$ cat src/rtl/keccak_round_ctrl.sv
// Round/step sequencer for an iterative Keccak-f core: loads the state, then walks
// theta..iota per round with a bounded acknowledge wait, and holds the result until consumed.
//   state | meaning
//   IDLE  | waiting for in_valid, err visible
//   LOAD  | one-cycle capture of the input state
//   THETA..IOTA | step unit started (go on first cycle), waiting for step_ack
//   DONE  | permuted state presented until out_ready
module keccak_round_ctrl #(
  parameter int ROUNDS      = 24,
  parameter int ACK_TIMEOUT = 255
) (
  input  logic       clk,
  input  logic       rst_n,
  input  logic       in_valid,
  output logic       in_ready,
  output logic [4:0] step_go,
  input  logic       step_ack,
  output logic       state_we,
  output logic [2:0] state_sel,
  output logic [4:0] round_idx,
  output logic       out_valid,
  input  logic       out_ready,
  output logic       busy,
  output logic       err
);

  typedef enum logic [2:0] {
    S_IDLE  = 3'd0,
    S_LOAD  = 3'd1,
    S_THETA = 3'd2,
    S_RHO   = 3'd3,
    S_PI    = 3'd4,
    S_CHI   = 3'd5,
    S_IOTA  = 3'd6,
    S_DONE  = 3'd7
  } state_t;

  localparam logic [4:0] LAST_ROUND = 5'(ROUNDS - 1);
  localparam logic [9:0] WAIT_LAST  = 10'(ACK_TIMEOUT - 1);

  state_t     state, state_nx;
  logic [9:0] wait_cnt;
  logic [2:0] step_code;
  logic       in_step;
  logic       accept;
  logic       timeout;
  logic       round_inc;
  logic       round_clr;

  always_ff @(posedge clk or negedge rst_n) begin
    if (!rst_n) state <= S_IDLE;
    else        state <= state_nx;
  end

  always_comb begin
    state_nx  = state;
    in_ready  = 1'b0;
    step_go   = 5'd0;
    state_we  = 1'b0;
    state_sel = 3'd0;
    out_valid = 1'b0;
    busy      = 1'b1;
    in_step   = 1'b0;
    step_code = 3'd0;
    accept    = 1'b0;
    timeout   = 1'b0;
    round_inc = 1'b0;
    round_clr = 1'b0;
    case (state)
      S_IDLE: begin
        in_ready = 1'b1;
        busy     = 1'b0;
        if (in_valid) begin
          accept   = 1'b1;
          state_nx = S_LOAD;
        end
      end
      S_LOAD: begin
        state_we  = 1'b1;
        state_sel = 3'd0;
        state_nx  = S_THETA;
      end
      S_THETA, S_RHO, S_PI, S_CHI, S_IOTA: begin
        in_step = 1'b1;
        // step states are encoded consecutively, so the source-select code is state-1
        step_code = state - 3'd1;
        if (wait_cnt == 10'd0) step_go = 5'd1 << (step_code - 3'd1);
        if (step_ack) begin
          state_we  = 1'b1;
          state_sel = step_code;
          if (state == S_IOTA) begin
            if (round_idx == LAST_ROUND) begin
              state_nx = S_DONE;
            end else begin
              round_inc = 1'b1;
              state_nx  = S_THETA;
            end
          end else begin
            state_nx = state_t'(state + 3'd1);
          end
        end else if (wait_cnt == WAIT_LAST) begin
          timeout  = 1'b1;
          state_nx = S_IDLE;
        end
      end
      S_DONE: begin
        out_valid = 1'b1;
        if (out_ready) begin
          round_clr = 1'b1;
          state_nx  = S_IDLE;
        end
      end
      default: state_nx = S_IDLE;
    endcase
  end

  // every transition out of a step state is a fresh step entry, so the wait restarts
  always_ff @(posedge clk or negedge rst_n) begin
    if (!rst_n) begin
      wait_cnt  <= 10'd0;
      round_idx <= 5'd0;
      err       <= 1'b0;
    end else begin
      if (in_step && (state_nx == state)) wait_cnt <= wait_cnt + 10'd1;
      else                                wait_cnt <= 10'd0;

      if (accept || timeout || round_clr) round_idx <= 5'd0;
      else if (round_inc)                 round_idx <= round_idx + 5'd1;

      if (timeout)     err <= 1'b1;
      else if (accept) err <= 1'b0;
    end
  end

endmodule
$ cat config.mk
export PLATFORM = ihp-sg13g2
export DESIGN_NAME = keccak_round_ctrl
export DESIGN_NICKNAME = d
export VERILOG_FILES = /design/src/rtl/keccak_round_ctrl.sv
export SDC_FILE = /design/constraint.sdc
export NUM_CORES = 1
export LEC_CHECK = 0
export BUFFER_PORTS_ARGS = -buffer_cell sg13g2_buf_2
export CORE_AREA = 17 17 100 103
export DETAILED_ROUTE_END_ITERATION = 8
export DIE_AREA = 0 0 117 120
export PLACE_DENSITY = 0.6
export RECOVER_POWER = 100
export SYNTH_ARGS = -nofsm -noshare
export SYNTH_HDL_FRONTEND = slang
export SYNTH_SLANG_ARGS = --single-unit
$ cat constraint.sdc
create_clock -name clk -period 1.3 [get_ports clk]
set_input_delay 0.195 -clock clk [delete_from_list [all_inputs] [get_ports clk]]
set_output_delay 0.195 -clock clk [all_outputs]
set_load 0.03 [all_outputs]
# After elaboration in Yosys (flattened, before gate mapping)
# Index checks and enable logic that the tools add are counted.
[totals]
regBits = 19
latchBits = 0
ram_bits = 0
mem_bits_ro = 0
out_inout_bits = 18
word_cells = 61
mem_count = 0
[classes]
n_addsub = 5
multipliers = 0
n_div = 0
magnitude_cmp = 0
eq_ne = 10
shifts = 1
muxes = 33
bitwise_logic = 0
reduce_logical = 8
[ops]
columns = ["op", "count"]
rows = [
  ["3-bit 2-to-1 mux", 8],
  ["5-bit 2-to-1 mux", 4],
  ["1-bit 2-to-1 mux", 18],
  ["3-bit == test (second input constant)", 4],
  ["3-bit case mux with 4 select lines", 1],
  ["10-bit by 1-bit adder with 10-bit output (second input constant)", 1],
  ["10-bit by 8-bit == test with 1-bit output (second input constant)", 1],
  ["10-bit logical NOT", 1],
  ["10-bit 2-to-1 mux", 1],
  ["3-bit by 2-bit == test with 1-bit output (second input constant)", 2],
  ["3-bit by 1-bit subtractor with 3-bit output (second input constant)", 2],
  ["5-bit by 1-bit adder with 5-bit output (second input constant)", 1],
  ["5-bit == test (second input constant)", 1],
  ["5-bit OR reduction", 1],
  ["1-bit by 3-bit left shift with 5-bit output (first input constant)", 1],
  ["2-bit nonzero test", 2],
  ["3-bit by 1-bit adder with 3-bit output (second input constant)", 1],
  ["3-bit by 1-bit == test with 1-bit output (second input constant)", 1],
  ["3-bit == test", 1],
  ["3-bit logical NOT", 1],
  ["1-bit logical OR", 2],
  ["1-bit case mux with 2 select lines", 1],
  ["1-bit logical AND", 1],
]

# Depth between registers and ports, before layout
# Gate-level depths: netlist of run 1.
[logic_depth]
ltp_word = 8
mapped_depth = 7
depth_no_buf = 5

# Worst setup path after synthesis of run 1
# Ideal clock, no wire load.
[synth_timing]
path_kind = "flip-flop to flip-flop"
startpoint = "reg state[0]"
endpoint = "reg round_idx[0]"
setup_time_ns = 0.132
t_arrival_ns = 1.071
required_ns = 1.168
slack_ns = 0.097
stages_incl_launch_ff = 6
path_cell_list = "dfrbpq_1 > nand2_1 > nor2_1 > a22oi_1 > a221oi_1 > o21ai_1"
[synth_between]
elab_chain_cells = 6
[synth_lines]
columns = ["element", "line", "rtl"]
rows = [
  ["from (decl)", "41", "state_t state, state_nx;"],
  ["from (signal assigned)", "52", "else state <= state_nx;"],
  ["3-bit == test (tied with other cells)", "69, 91", ""],
  ["5-bit OR reduction", "69", "case (state)"],
  ["1-bit 2-to-1 mux", "69", ""],
  ["1-bit logical OR (2 in a row)", "127", "if (accept || timeout || round_clr) round_idx <= 5'd0;"],
  ["5-bit 2-to-1 mux or 2-bit nonzero test (tied branches)", "n/a", ""],
  ["to (signal assigned)", "128", "else if (round_inc) round_idx <= round_idx + 5'd1;"],
  ["to (decl)", "20", "output logic [4:0] round_idx,"],
]
# Several ways; a longest one is shown, not always the timed one.
# A chain may end at the register's enable or synchronous reset.

# Worst setup path in the final report of run 1
[layout_timing]
startpoint = "reg wait_cnt[8]"
endpoint = "out step_go[2]"
[layout_between]
elab_chain_cells = 3
[layout_lines]
columns = ["element", "line", "rtl"]
rows = [
  ["from (decl)", "42", "logic [9:0] wait_cnt;"],
  ["from (signal assigned)", "124", "if (in_step && (state_nx == state)) wait_cnt <= wait_cnt + 10'd1;"],
  ["10-bit logical NOT", "87", "if (wait_cnt == 10'd0) step_go = 5'd1 << (step_code - 3'd1);"],
  ["5-bit 2-to-1 mux", "87", ""],
  ["5-bit 2-to-1 mux", "69", ""],
  ["to (decl)", "16", "output logic [4:0] step_go,"],
]
# Every way passes these cells.

==> flow_summary_export.csv, run 1 <==
group,metric,value,unit
sta,maxSlewHeadroom,91.0,%
clock_tree,clk_pin_slew_worst_paths,0.04,ns
route,wl_metal2,2500,um
synth,yosysTopAreaCellShare,40.2,%
synth,ys.flop_type,"dfrbpq_1",
grt,grt_use_total,4.95,%
critical_path,path_class,"register to output port",
floorplan,ios,23,
floorplan,fp.dieArea,0.0140,mm^2
synth,synth_largest_area_cell,"dfrbpq_1",
sta,setup_viol,0,
layout,fillers,454,
grt,grt_pass1_wl,7910,um
clock_tree,clk_path_buf_depth,2,
critical_path,cp.required,1.11,ns
clock_tree,htree_levels,2,
sta,worstMarginPinSlew,0.227,ns
sta,final_max_slew_viol_count,0,
route,routed_wl,4770,um
grt,grt_antenna_before_repair,0,
sta,hold_viol_final,0,
layout,drive_above_1_share,15.0,%
sta,grt_setup_unrepaired,"true",
floorplan,fp.dieW,117,um
placed_design,numPortBuffers,22,
sta,layout_min_cycle_time,1.27,ns
critical_path,cp-end-kind,"output port",
sta,fin_setup_tns,0,ns
synth,yosysWarnings,1,
flow_run,drv_cap,0,
floorplan,die_h,120,um
route,metal3_length,2140,um
grt,overflow,0,
synth,synth_cells,160,
grt,grt_max_degree,9,
placed_design,dpl_cell_area,0.00265,mm^2
synth,synth_top_cells_by_count,"dfrbpq_1 (19), nor2_1 (17), nand2_1 (13), nor3_1 (13), a21oi_1 (11)",
power_and_ir_drop,power.density,831,mW/mm^2
layout,diodes,0,
clock_tree,root_buffer,"buf_4",
sta,fmax,787,MHz
synth,yosys.cell_count.top_type,"dfrbpq_1",
floorplan,std_cell_rows,22,
synth,synth_area_leaders,"dfrbpq_1 (40%), nor2_1 (5.3%), nor3_1 (5.1%)",
sta,drv_fanout,0,
route,vias,1343,
clock_tree,cts.sinks,19,
layout,postLayoutCoreUtil,41.2,%
clock_tree,cts_inserted_buffers,5,
power_and_ir_drop,power.static_leakage,0.260,uW
route,dr.pass1.iters,4,
sta,period_share,97.8,%
route,vias_per_cell,6.28,
route,drt_iter0_drc,95,
route,antenna_left,0,
floorplan,initial_core_util,33.7,%
synth,syn_avg_cell_area,14.5,um^2
floorplan,coreArea,0.00687,mm^2
layout,area_delta_synth_final,22.3,%
critical_path,start_kind,"register",
critical_path,cp_max_fo,3,
route,wl_per_cell,22.3,um
power_and_ir_drop,peakVddDrop,5.85,mV
layout,final_nets,220,
placed_design,dp_hpwl,3740,um
synth,synth_seq_cells,19,
synth,mappedNetlistArea,0.00232,mm^2
power_and_ir_drop,p_total,2350,uW
hold_path,worst_hold_path.num_cells,3,
synth,syn_nets,165,
route,drcViolationCount,0,
grt,grt_pass1_vias,1314,
route,wl_metal4,133,um
clock_tree,cts_tree,"built",
hold_path,hold_path_class,"input pin to register",
critical_path,r2r_cells,7,
outcome,outcome,"finished clean",
sta,fin_worst_skew,0.00564,ns
synth,synth_cell_types,29,
layout,design_area,0.00283,mm^2
clock_tree,clk_latency,0.19,ns
placed_design,gp_congestion,0.453,
sta,hold_slack,0.232,ns
critical_path,crit_arrival,1.08,ns
synth,synth-seq-area-share,40.2,%
floorplan,n_tap_cell,0,
## final cells by class
type	count	area [um^2]	area share, %
clock inverter	1	5.44	0.192
multi-input combinational	128	1290	45.7
sequential	19	936	33.1
clock buffer	5	72.6	2.56
inverter	7	39.9	1.41
timing repair buffer	54	483	17.1
## final timing paths
path / startpoint / endpoint / slack, ns
min in group asynchronous: rst_n / wait_cnt[1]$_DFF_PN0_ / 0.30
hold reg to reg: err$_DFFE_PN0P_ / err$_DFFE_PN0P_ / 0.31
hold / removal: in_valid / state[0]$_DFF_PN0_ / 0.23
setup / recovery: wait_cnt[8]$_DFF_PN0_ / step_go[2] / 0.03
max in group asynchronous: rst_n / wait_cnt[6]$_DFF_PN0_ / 0.70
setup reg to reg: wait_cnt[2]$_DFF_PN0_ / wait_cnt[4]$_DFF_PN0_ / 0.09
## layout by cell type, fill, tap and decap left out, drive strengths merged
cell	instances
a21o	2
and2	4
or3	2
xnor2	5
and4	3
a21oi	11
nand4	5
o21ai	10
or2	1
nand2b	7
nor2	17
nand3b	2
nor2b	3
nor3	15
nand2	14
nand3	7
buf	59
dfrbpq	19
xor2	8
inv	8
and3	1
a221oi	4
a22oi	5
nor4	2
## power breakdown
part           internal [uW]  switching (uW)
clock                    144             133
combinational            416             651
sequential               933            76.3
total                   1490             859
## critical path, cell delays in order, from the launching register on
cell and delay, ns:
dfrbpq_1 0.20, nor3_2 0.14, nand3_1 0.15, or2_1 0.17, nor3_2 0.12, buf_8 0.11
## stage by stage
step                      setup slack, ns  std cells
after global placement              0.111        202
after global routing               -0.115        214
after CTS                          0.0148        209
final                              0.0289        214
after detailed placement           0.0990        202
after floorplan                    0.0974        160
## per-layer routing
layer	vias up	part of all wire (%)	track usage, %
Metal5	-	0	0
Metal4	0	2.8	0
Metal3	27	45	7.37
Metal2	621	52	13.3
Metal1	695	-	-
## sequential cells by signal (all words and copies together) (netlist names)
name,flops
err,1
round_idx,5
wait_cnt,10
state,3
## timing repair
action | CTS | global route
setup endpoints to repair | 4 | 15
pin swaps | 2 | 3
hold buffers | 0 | 0
hold endpoints to repair | 0 | 0
setup buffers | 1 | 5
cloned | 0 | 0
resized for setup | 4 | 9
## kinds of logic (layout without fill, tap and decap cells)
family,after synthesis,after routing,synth area share [%]
and+or+nand+nor,83,83,32.9
AOI/OAI and AO/OA,32,32,14.2
DFF,19,19,40.2
xor gates and xnor gates,13,13,8.15
buffers and inverters,13,67,4.55
Note: power is estimated with default switching activity, not from simulation.
==> run 2: changes to the inputs <==
--- a/config.mk
+++ b/config.mk
@@ -10,7 +10,6 @@
 export DETAILED_ROUTE_END_ITERATION = 8
 export DIE_AREA = 0 0 117 120
 export PLACE_DENSITY = 0.6
-export RECOVER_POWER = 100
 export SYNTH_ARGS = -nofsm -noshare
 export SYNTH_HDL_FRONTEND = slang
 export SYNTH_SLANG_ARGS = --single-unit
==> constraint.sdc (replaced) <==
create_clock -name clk -period 1.3 [get_ports clk]
set_input_delay 0.065 -clock clk [delete_from_list [all_inputs] [get_ports clk]]
set_output_delay 0.065 -clock clk [all_outputs]
set_load 0.03 [all_outputs]
==> run 2 against run 1 <==
Net effect: critical path depth grew 1; final cell count decreased by 2.8%; clock power is 3% higher; wire length fell by 0.61%; fmax rose by 6.3%; count of clock-buffer cells in the layout did not move; sequential cell count unchanged; highest routed layer unchanged.
==> flow_summary_export.csv, run 2 (synthesis gave the netlist of run 1 again) <==
group,metric,value,unit
layout,largest_reg_flops,10,
critical_path,cp_max_fo,8,
grt,grt_max_degree,9,
floorplan,die_h,120,um
power_and_ir_drop,sw_frac_of_total,36.7,%
floorplan,coreArea,0.00687,mm^2
sta,fmax,837,MHz
grt,grt_use_total,4.95,%
placed_design,dpl_cell_area,0.00264,mm^2
floorplan,fp.dieArea,0.0140,mm^2
clock_tree,htree_levels,2,
route,routed_wl,4740,um
sta,hold_slack,0.102,ns
route,drt_iter0_drc,86,
grt,grt_antenna_before_repair,0,
outcome,outcome,"finished clean",
sta,grt_setup_unrepaired,"true",
floorplan,std_cell_rows,22,
critical_path,max_stage_delay,0.27,ns
sta,fin_worst_skew,0.00414,ns
layout,final_cell_mix,"buf_2 (23), buf_1 (22), dfrbpq_1 (19), nor2_1 (17), nand2_1 (13)",
route,dr.pass1.iters,4,
clock_tree,cts_tree,"built",
clock_tree,clk_latency,0.19,ns
layout,diodes,0,
sta,fin_setup_tns,0,ns
sta,setup_viol,0,
critical_path,crit_arrival,1.25,ns
critical_path,crit_buf_inv,1,
critical_path,cp_cell_sequence,"buf_1, nand2b_1, a21oi_1, a221oi_1, nand2_2, nor3_1",
critical_path,start_kind,"register",
sta,drv_fanout,0,
placed_design,dp.cells,199,
sta,layout_min_cycle_time,1.20,ns
power_and_ir_drop,peakVddDrop,5.71,mV
layout,drive_above_1_share,17.8,%
critical_path,path_class,"register to register",
power_and_ir_drop,clkPwrFrac,12.2,%
clock_tree,cts_inserted_buffers,5,
route,antenna_left,0,
critical_path,cp-end-kind,"register",
layout,area_delta_synth_final,19.9,%
clock_tree,root_buffer,"buf_4",
power_and_ir_drop,internal_power,1470,uW
sta,worstMarginPinSlew,0.217,ns
sta,setup_ws,0.105,ns
layout,top_register,"wait_cnt",
route,vias,1291,
layout,reg_top3,"wait_cnt (10), round_idx (5), state (3)",
power_and_ir_drop,power_frac_seq,44.1,%
floorplan,n_tap_cell,0,
sta,period_share,91.9,%
power_and_ir_drop,power_frac_comb,43.7,%
route,vias_per_cell,6.21,
sta,maxSlewHeadroom,91.4,%
placed_design,numPortBuffers,22,
power_and_ir_drop,power.density,836,mW/mm^2
critical_path,crit_family,"simple AND/OR/NAND/NOR gates",
power_and_ir_drop,power.static_leakage,0.261,uW
critical_path,worst_path_max_delay_cell,"dfrbpq_1",
grt,grt_pass1_vias,1355,
sta,final_max_slew_viol_count,0,
layout,fillers,461,
flow_run,drv_cap,0,
route,top_layer_used,"Metal4",
layout,layout_commonest_cell,"buf_2",
route,wl_metal2,2440,um
route,wl_metal4,181,um
floorplan,fp.dieW,117,um
route,wl_per_cell,22.8,um
hold_path,hold_path_class,"input pin to asynchronous set/reset pin",
placed_design,gp_congestion,0.454,
power_and_ir_drop,switchingPower,850,uW
grt,overflow,0,
placed_design,dp_hpwl,3730,um
layout,design_area,0.00278,mm^2
route,metal3_length,2120,um
clock_tree,clk_path_buf_depth,2,
clock_tree,clk_pin_slew_worst_paths,0.04,ns
floorplan,initial_core_util,33.7,%
clock_tree,cts.sinks,19,
layout,layout.cells.non_filler,208,
grt,grt_pass1_wl,7790,um
floorplan,ios,23,
critical_path,cp.required,1.36,ns
placed_design,pre_cts_ws,0.0973,ns
critical_path,r2r_slack,0.10,ns
route,drcViolationCount,0,
layout,final_nets,214,
sta,hold_viol_final,0,
==> run 2: through the flow <==
| step | total power (uW) | util (%) |
|---|---|---|
| final | 2320 | 40.4 |
| after global routing | 2480 | 40.4 |
| after CTS | 2310 | 39.7 |
| after detailed placement | 2020 | 38.5 |
| after global placement | 2020 | 38.5 |
| after floorplan | 1690 | - |
==> run 2: area by class of cell <==
class	instances	area [um^2]	share of cell area, %
Sequential cell	19	931	33.5
Multi-Input combinational cell	128	1300	46.7
Clock buffer	5	72.6	2.61
Timing Repair Buffer	48	430	15.5
Clock inverter	1	5.44	0.196
Inverter	7	39.9	1.44
==> run 2: path summary, 6_finish.rpt <==
| check | from | endpoint | cells past startpoint |
|---|---|---|---|
| max in group asynchronous | rst_n | wait_cnt[5]$_DFF_PN0_ | 2 |
| min | rst_n | wait_cnt[7]$_DFF_PN0_ | 1 |
| max | state[0]$_DFF_PN0_ | wait_cnt[3]$_DFF_PN0_ | 6 |
| min in group clk | in_valid | state[0]$_DFF_PN0_ | 3 |
| min reg2reg | err$_DFFE_PN0P_ | err$_DFFE_PN0P_ | 2 |
| max reg2reg | state[0]$_DFF_PN0_ | wait_cnt[3]$_DFF_PN0_ | 6 |
==> run 2: repair_timing <==
action / 4_1_cts / 5_1_grt
hold buffers: 0 / 0
gates cloned: 0 / 0
resized for setup: 0 / 5
setup buffers: 1 / 2
setup endpoints to repair: 1 / 12
pin swaps: 1 / 4
==> run 2: metal layers <==
metal,up-vias,global-route usage [%]
Metal1,681,-
Metal2,586,13.0
Metal3,24,7.40
Metal4,0,0.244
Metal5,-,0
==> run 2: power by group through the flow <==
stage	Sequential, uW	Clock (uW)	Combinational [uW]
3_5_place_dp	1030	0	989
3_3_place_gp	1030	0	991
6_report	1020	283	1010
2_1_floorplan	1030	0	657
5_1_grt	1040	313	1130
4_1_cts	1020	289	1000
==> run 3: changes to the inputs <==
--- a/config.mk
+++ b/config.mk
@@ -7,6 +7,7 @@
 export LEC_CHECK = 0
 export BUFFER_PORTS_ARGS = -buffer_cell sg13g2_buf_2
 export CORE_AREA = 17 17 100 103
+export CTS_CLUSTER_SIZE = 4
 export DETAILED_ROUTE_END_ITERATION = 8
 export DIE_AREA = 0 0 117 120
 export PLACE_DENSITY = 0.6
==> constraint.sdc (replaced) <==
create_clock -name clk -period 1.3 [get_ports clk]
set_input_delay 0.26 -clock clk [delete_from_list [all_inputs] [get_ports clk]]
set_output_delay 0.26 -clock clk [all_outputs]
set_load 0.03 [all_outputs]
==> run 3 against run 2 <==
Net effect: die area unchanged; the flow now finishes with violations (setup timing); combinational power up 5%; hold slack better by 0.19 ns; critical path depth down 1; sequential power about the same; wire length up 1.3%; setup slack worse by 0.12 ns.
==> flow_summary_export.csv, run 3 (synthesis gave the netlist of run 1 again) <==
group,metric,value,unit
outcome,outcome,"complete, but fails checks",
outcome,failed_checks,"setup timing",
critical_path,cp-end-kind,"output port",
critical_path,path_class,"register to output port",
floorplan,fp.dieArea,0.0140,mm^2
clock_tree,clk_path_buf_depth,2,
power_and_ir_drop,clkPwrFrac,11.7,%
sta,period_share,101,%
route,antenna_left,0,
hold_path,hold_path_class,"input pin to asynchronous set/reset pin",
route,wl_per_cell,22.8,um
critical_path,r2r_cells,7,
sta,final_max_slew_viol_count,0,
floorplan,std_cell_rows,22,
layout,reg_top3,"wait_cnt (10), round_idx (5), state (3)",
sta,fmax,759,MHz
route,drcViolationCount,0,
sta,setup_viol,2,
grt,grt_antenna_before_repair,0,
floorplan,fp.dieW,117,um
floorplan,die_h,120,um
clock_tree,cts.sinks,19,
sta,drv_fanout,0,
sta,setup_ws,-0.0171,ns
layout,drive_above_1_share,23.2,%
grt,grt_use_total,5.03,%
grt,grt_max_degree,9,
clock_tree,clk_pin_slew_worst_paths,0.04,ns
grt,overflow,0,
clock_tree,cts_inserted_buffers,5,
floorplan,n_tap_cell,0,
route,drt_iter0_drc,69,
critical_path,crit_end,"step_go[3]",
sta,fin_worst_skew,0.00333,ns
clock_tree,htree_levels,2,
critical_path,crit_arrival,1.06,ns
power_and_ir_drop,power_frac_seq,43.2,%
floorplan,coreArea,0.00687,mm^2
clock_tree,clk_latency,0.19,ns
power_and_ir_drop,power_frac_comb,45.1,%
sta,fin_setup_tns,-0.0330,ns
route,routed_wl,4800,um
power_and_ir_drop,peakVddDrop,3.75,mV
clock_tree,cts_tree,"built",
placed_design,numPortBuffers,22,
sta,layout_min_cycle_time,1.32,ns
critical_path,cp.required,1.04,ns
critical_path,r2r_slack,0.11,ns
layout,diodes,0,
clock_tree,root_buffer,"buf_4",
layout,design_area,0.00281,mm^2
grt,grt_pass1_vias,1313,
route,vias,1301,
power_and_ir_drop,internal_power,1490,uW
power_and_ir_drop,power.static_leakage,0.262,uW
placed_design,dp_hpwl,3680,um
route,vias_per_cell,6.17,
layout,final_cell_mix,"buf_2 (26), buf_1 (23), nor2_1 (15), dfrbpq_1 (13)",
critical_path,setup.worst_path.start,"wait_cnt[1]$_DFF_PN0_",
critical_path,r2r_start,"wait_cnt[3]$_DFF_PN0_",
layout,largest_reg_flops,10,
floorplan,ios,23,
placed_design,gp_congestion,0.454,
sta,worstMarginPinSlew,0.204,ns
sta,grt_setup_unrepaired,"true",
layout,final_nets,217,
flow_run,drv_cap,0,
placed_design,dpl_cell_area,0.00262,mm^2
sta,maxSlewHeadroom,91.9,%
route,dr.pass1.iters,4,
layout,layout.cells.non_filler,211,
power_and_ir_drop,switchingPower,865,uW
critical_path,cp_max_fo,3,
layout,layout_commonest_cell,"buf_2",
sta,hold_viol_final,0,
critical_path,start_kind,"register",
grt,grt_pass1_wl,7930,um
placed_design,pre_cts_ws,0.0635,ns
placed_design,dp.cells,198,
layout,top_register,"wait_cnt",
critical_path,reg2reg_to,"state[2]$_DFF_PN0_",
layout,area_delta_synth_final,21.4,%
floorplan,initial_core_util,33.7,%
power_and_ir_drop,power.density,839,mW/mm^2
power_and_ir_drop,sw_frac_of_total,36.7,%
-- run 3: area by class of cell --
type,count,area [um^2]
Fill cell,450,4060
Multi-Input combinational cell,128,1310
Sequential cell,19,942
Timing Repair Buffer,51,441
Clock buffer,5,72.6
Inverter,7,39.9
Clock inverter,1,5.44
-- run 3: worst max-delay path, cell delays in order (launching register included) --
cell      delay [ns]
dfrbpq_2        0.19
nor4_2          0.16
nand3_1         0.15
or2_1           0.17
nor2_1          0.07
buf_2           0.13
-- run 3: metrics by stage --
stage,total power [uW],util (%),hold slack [ns]
6_report,2360,40.9,0.296
5_1_grt,2510,40.9,0.290
4_1_cts,2300,40.0,0.295
3_5_place_dp,2000,38.2,0.301
3_3_place_gp,2010,38.2,0.295
2_1_floorplan,1690,-,0.309
-- run 3: layer usage --
metal | routed length, um | GRT usage (%)
Metal4 | 139 | 0.140
Metal3 | 1970 | 7.32
Metal2 | 2690 | 13.6
Metal5 | 0 | 0
-- run 3: worst min-delay path by stage --
stage / depth (start not counted) / endpoint / slack, ns / startpoint
floorplan: 1 / wait_cnt[0]$_DFF_PN0_ / 0.31 / wait_cnt[0]$_DFF_PN0_
global placement: 2 / err$_DFFE_PN0P_ / 0.29 / err$_DFFE_PN0P_
detailed placement: 2 / err$_DFFE_PN0P_ / 0.30 / err$_DFFE_PN0P_
CTS: 1 / wait_cnt[7]$_DFF_PN0_ / 0.29 / rst_n
global route: 1 / wait_cnt[1]$_DFF_PN0_ / 0.29 / rst_n
finish: 1 / wait_cnt[1]$_DFF_PN0_ / 0.30 / rst_n
-- run 3: repair_timing --
| action | in CTS | in global routing |
|---|---|---|
| hold buffers | 0 | 0 |
| hold endpoints to repair | 0 | 0 |
| pin swaps | 3 | 6 |
| setup endpoints to repair | 5 | 16 |
| resized for setup | 3 | 12 |
| setup buffers | 4 | 3 |
-- run 3: power by group through the flow --
| stage | sequential (uW) | combinational, uW | clock, uW |
|---|---|---|---|
| 2_1_floorplan | 1030 | 657 | 0 |
| 3_3_place_gp | 1020 | 989 | 0 |
| 3_5_place_dp | 1020 | 985 | 0 |
| 4_1_cts | 1010 | 1010 | 285 |
| 5_1_grt | 1030 | 1170 | 316 |
| 6_report | 1020 | 1060 | 276 |
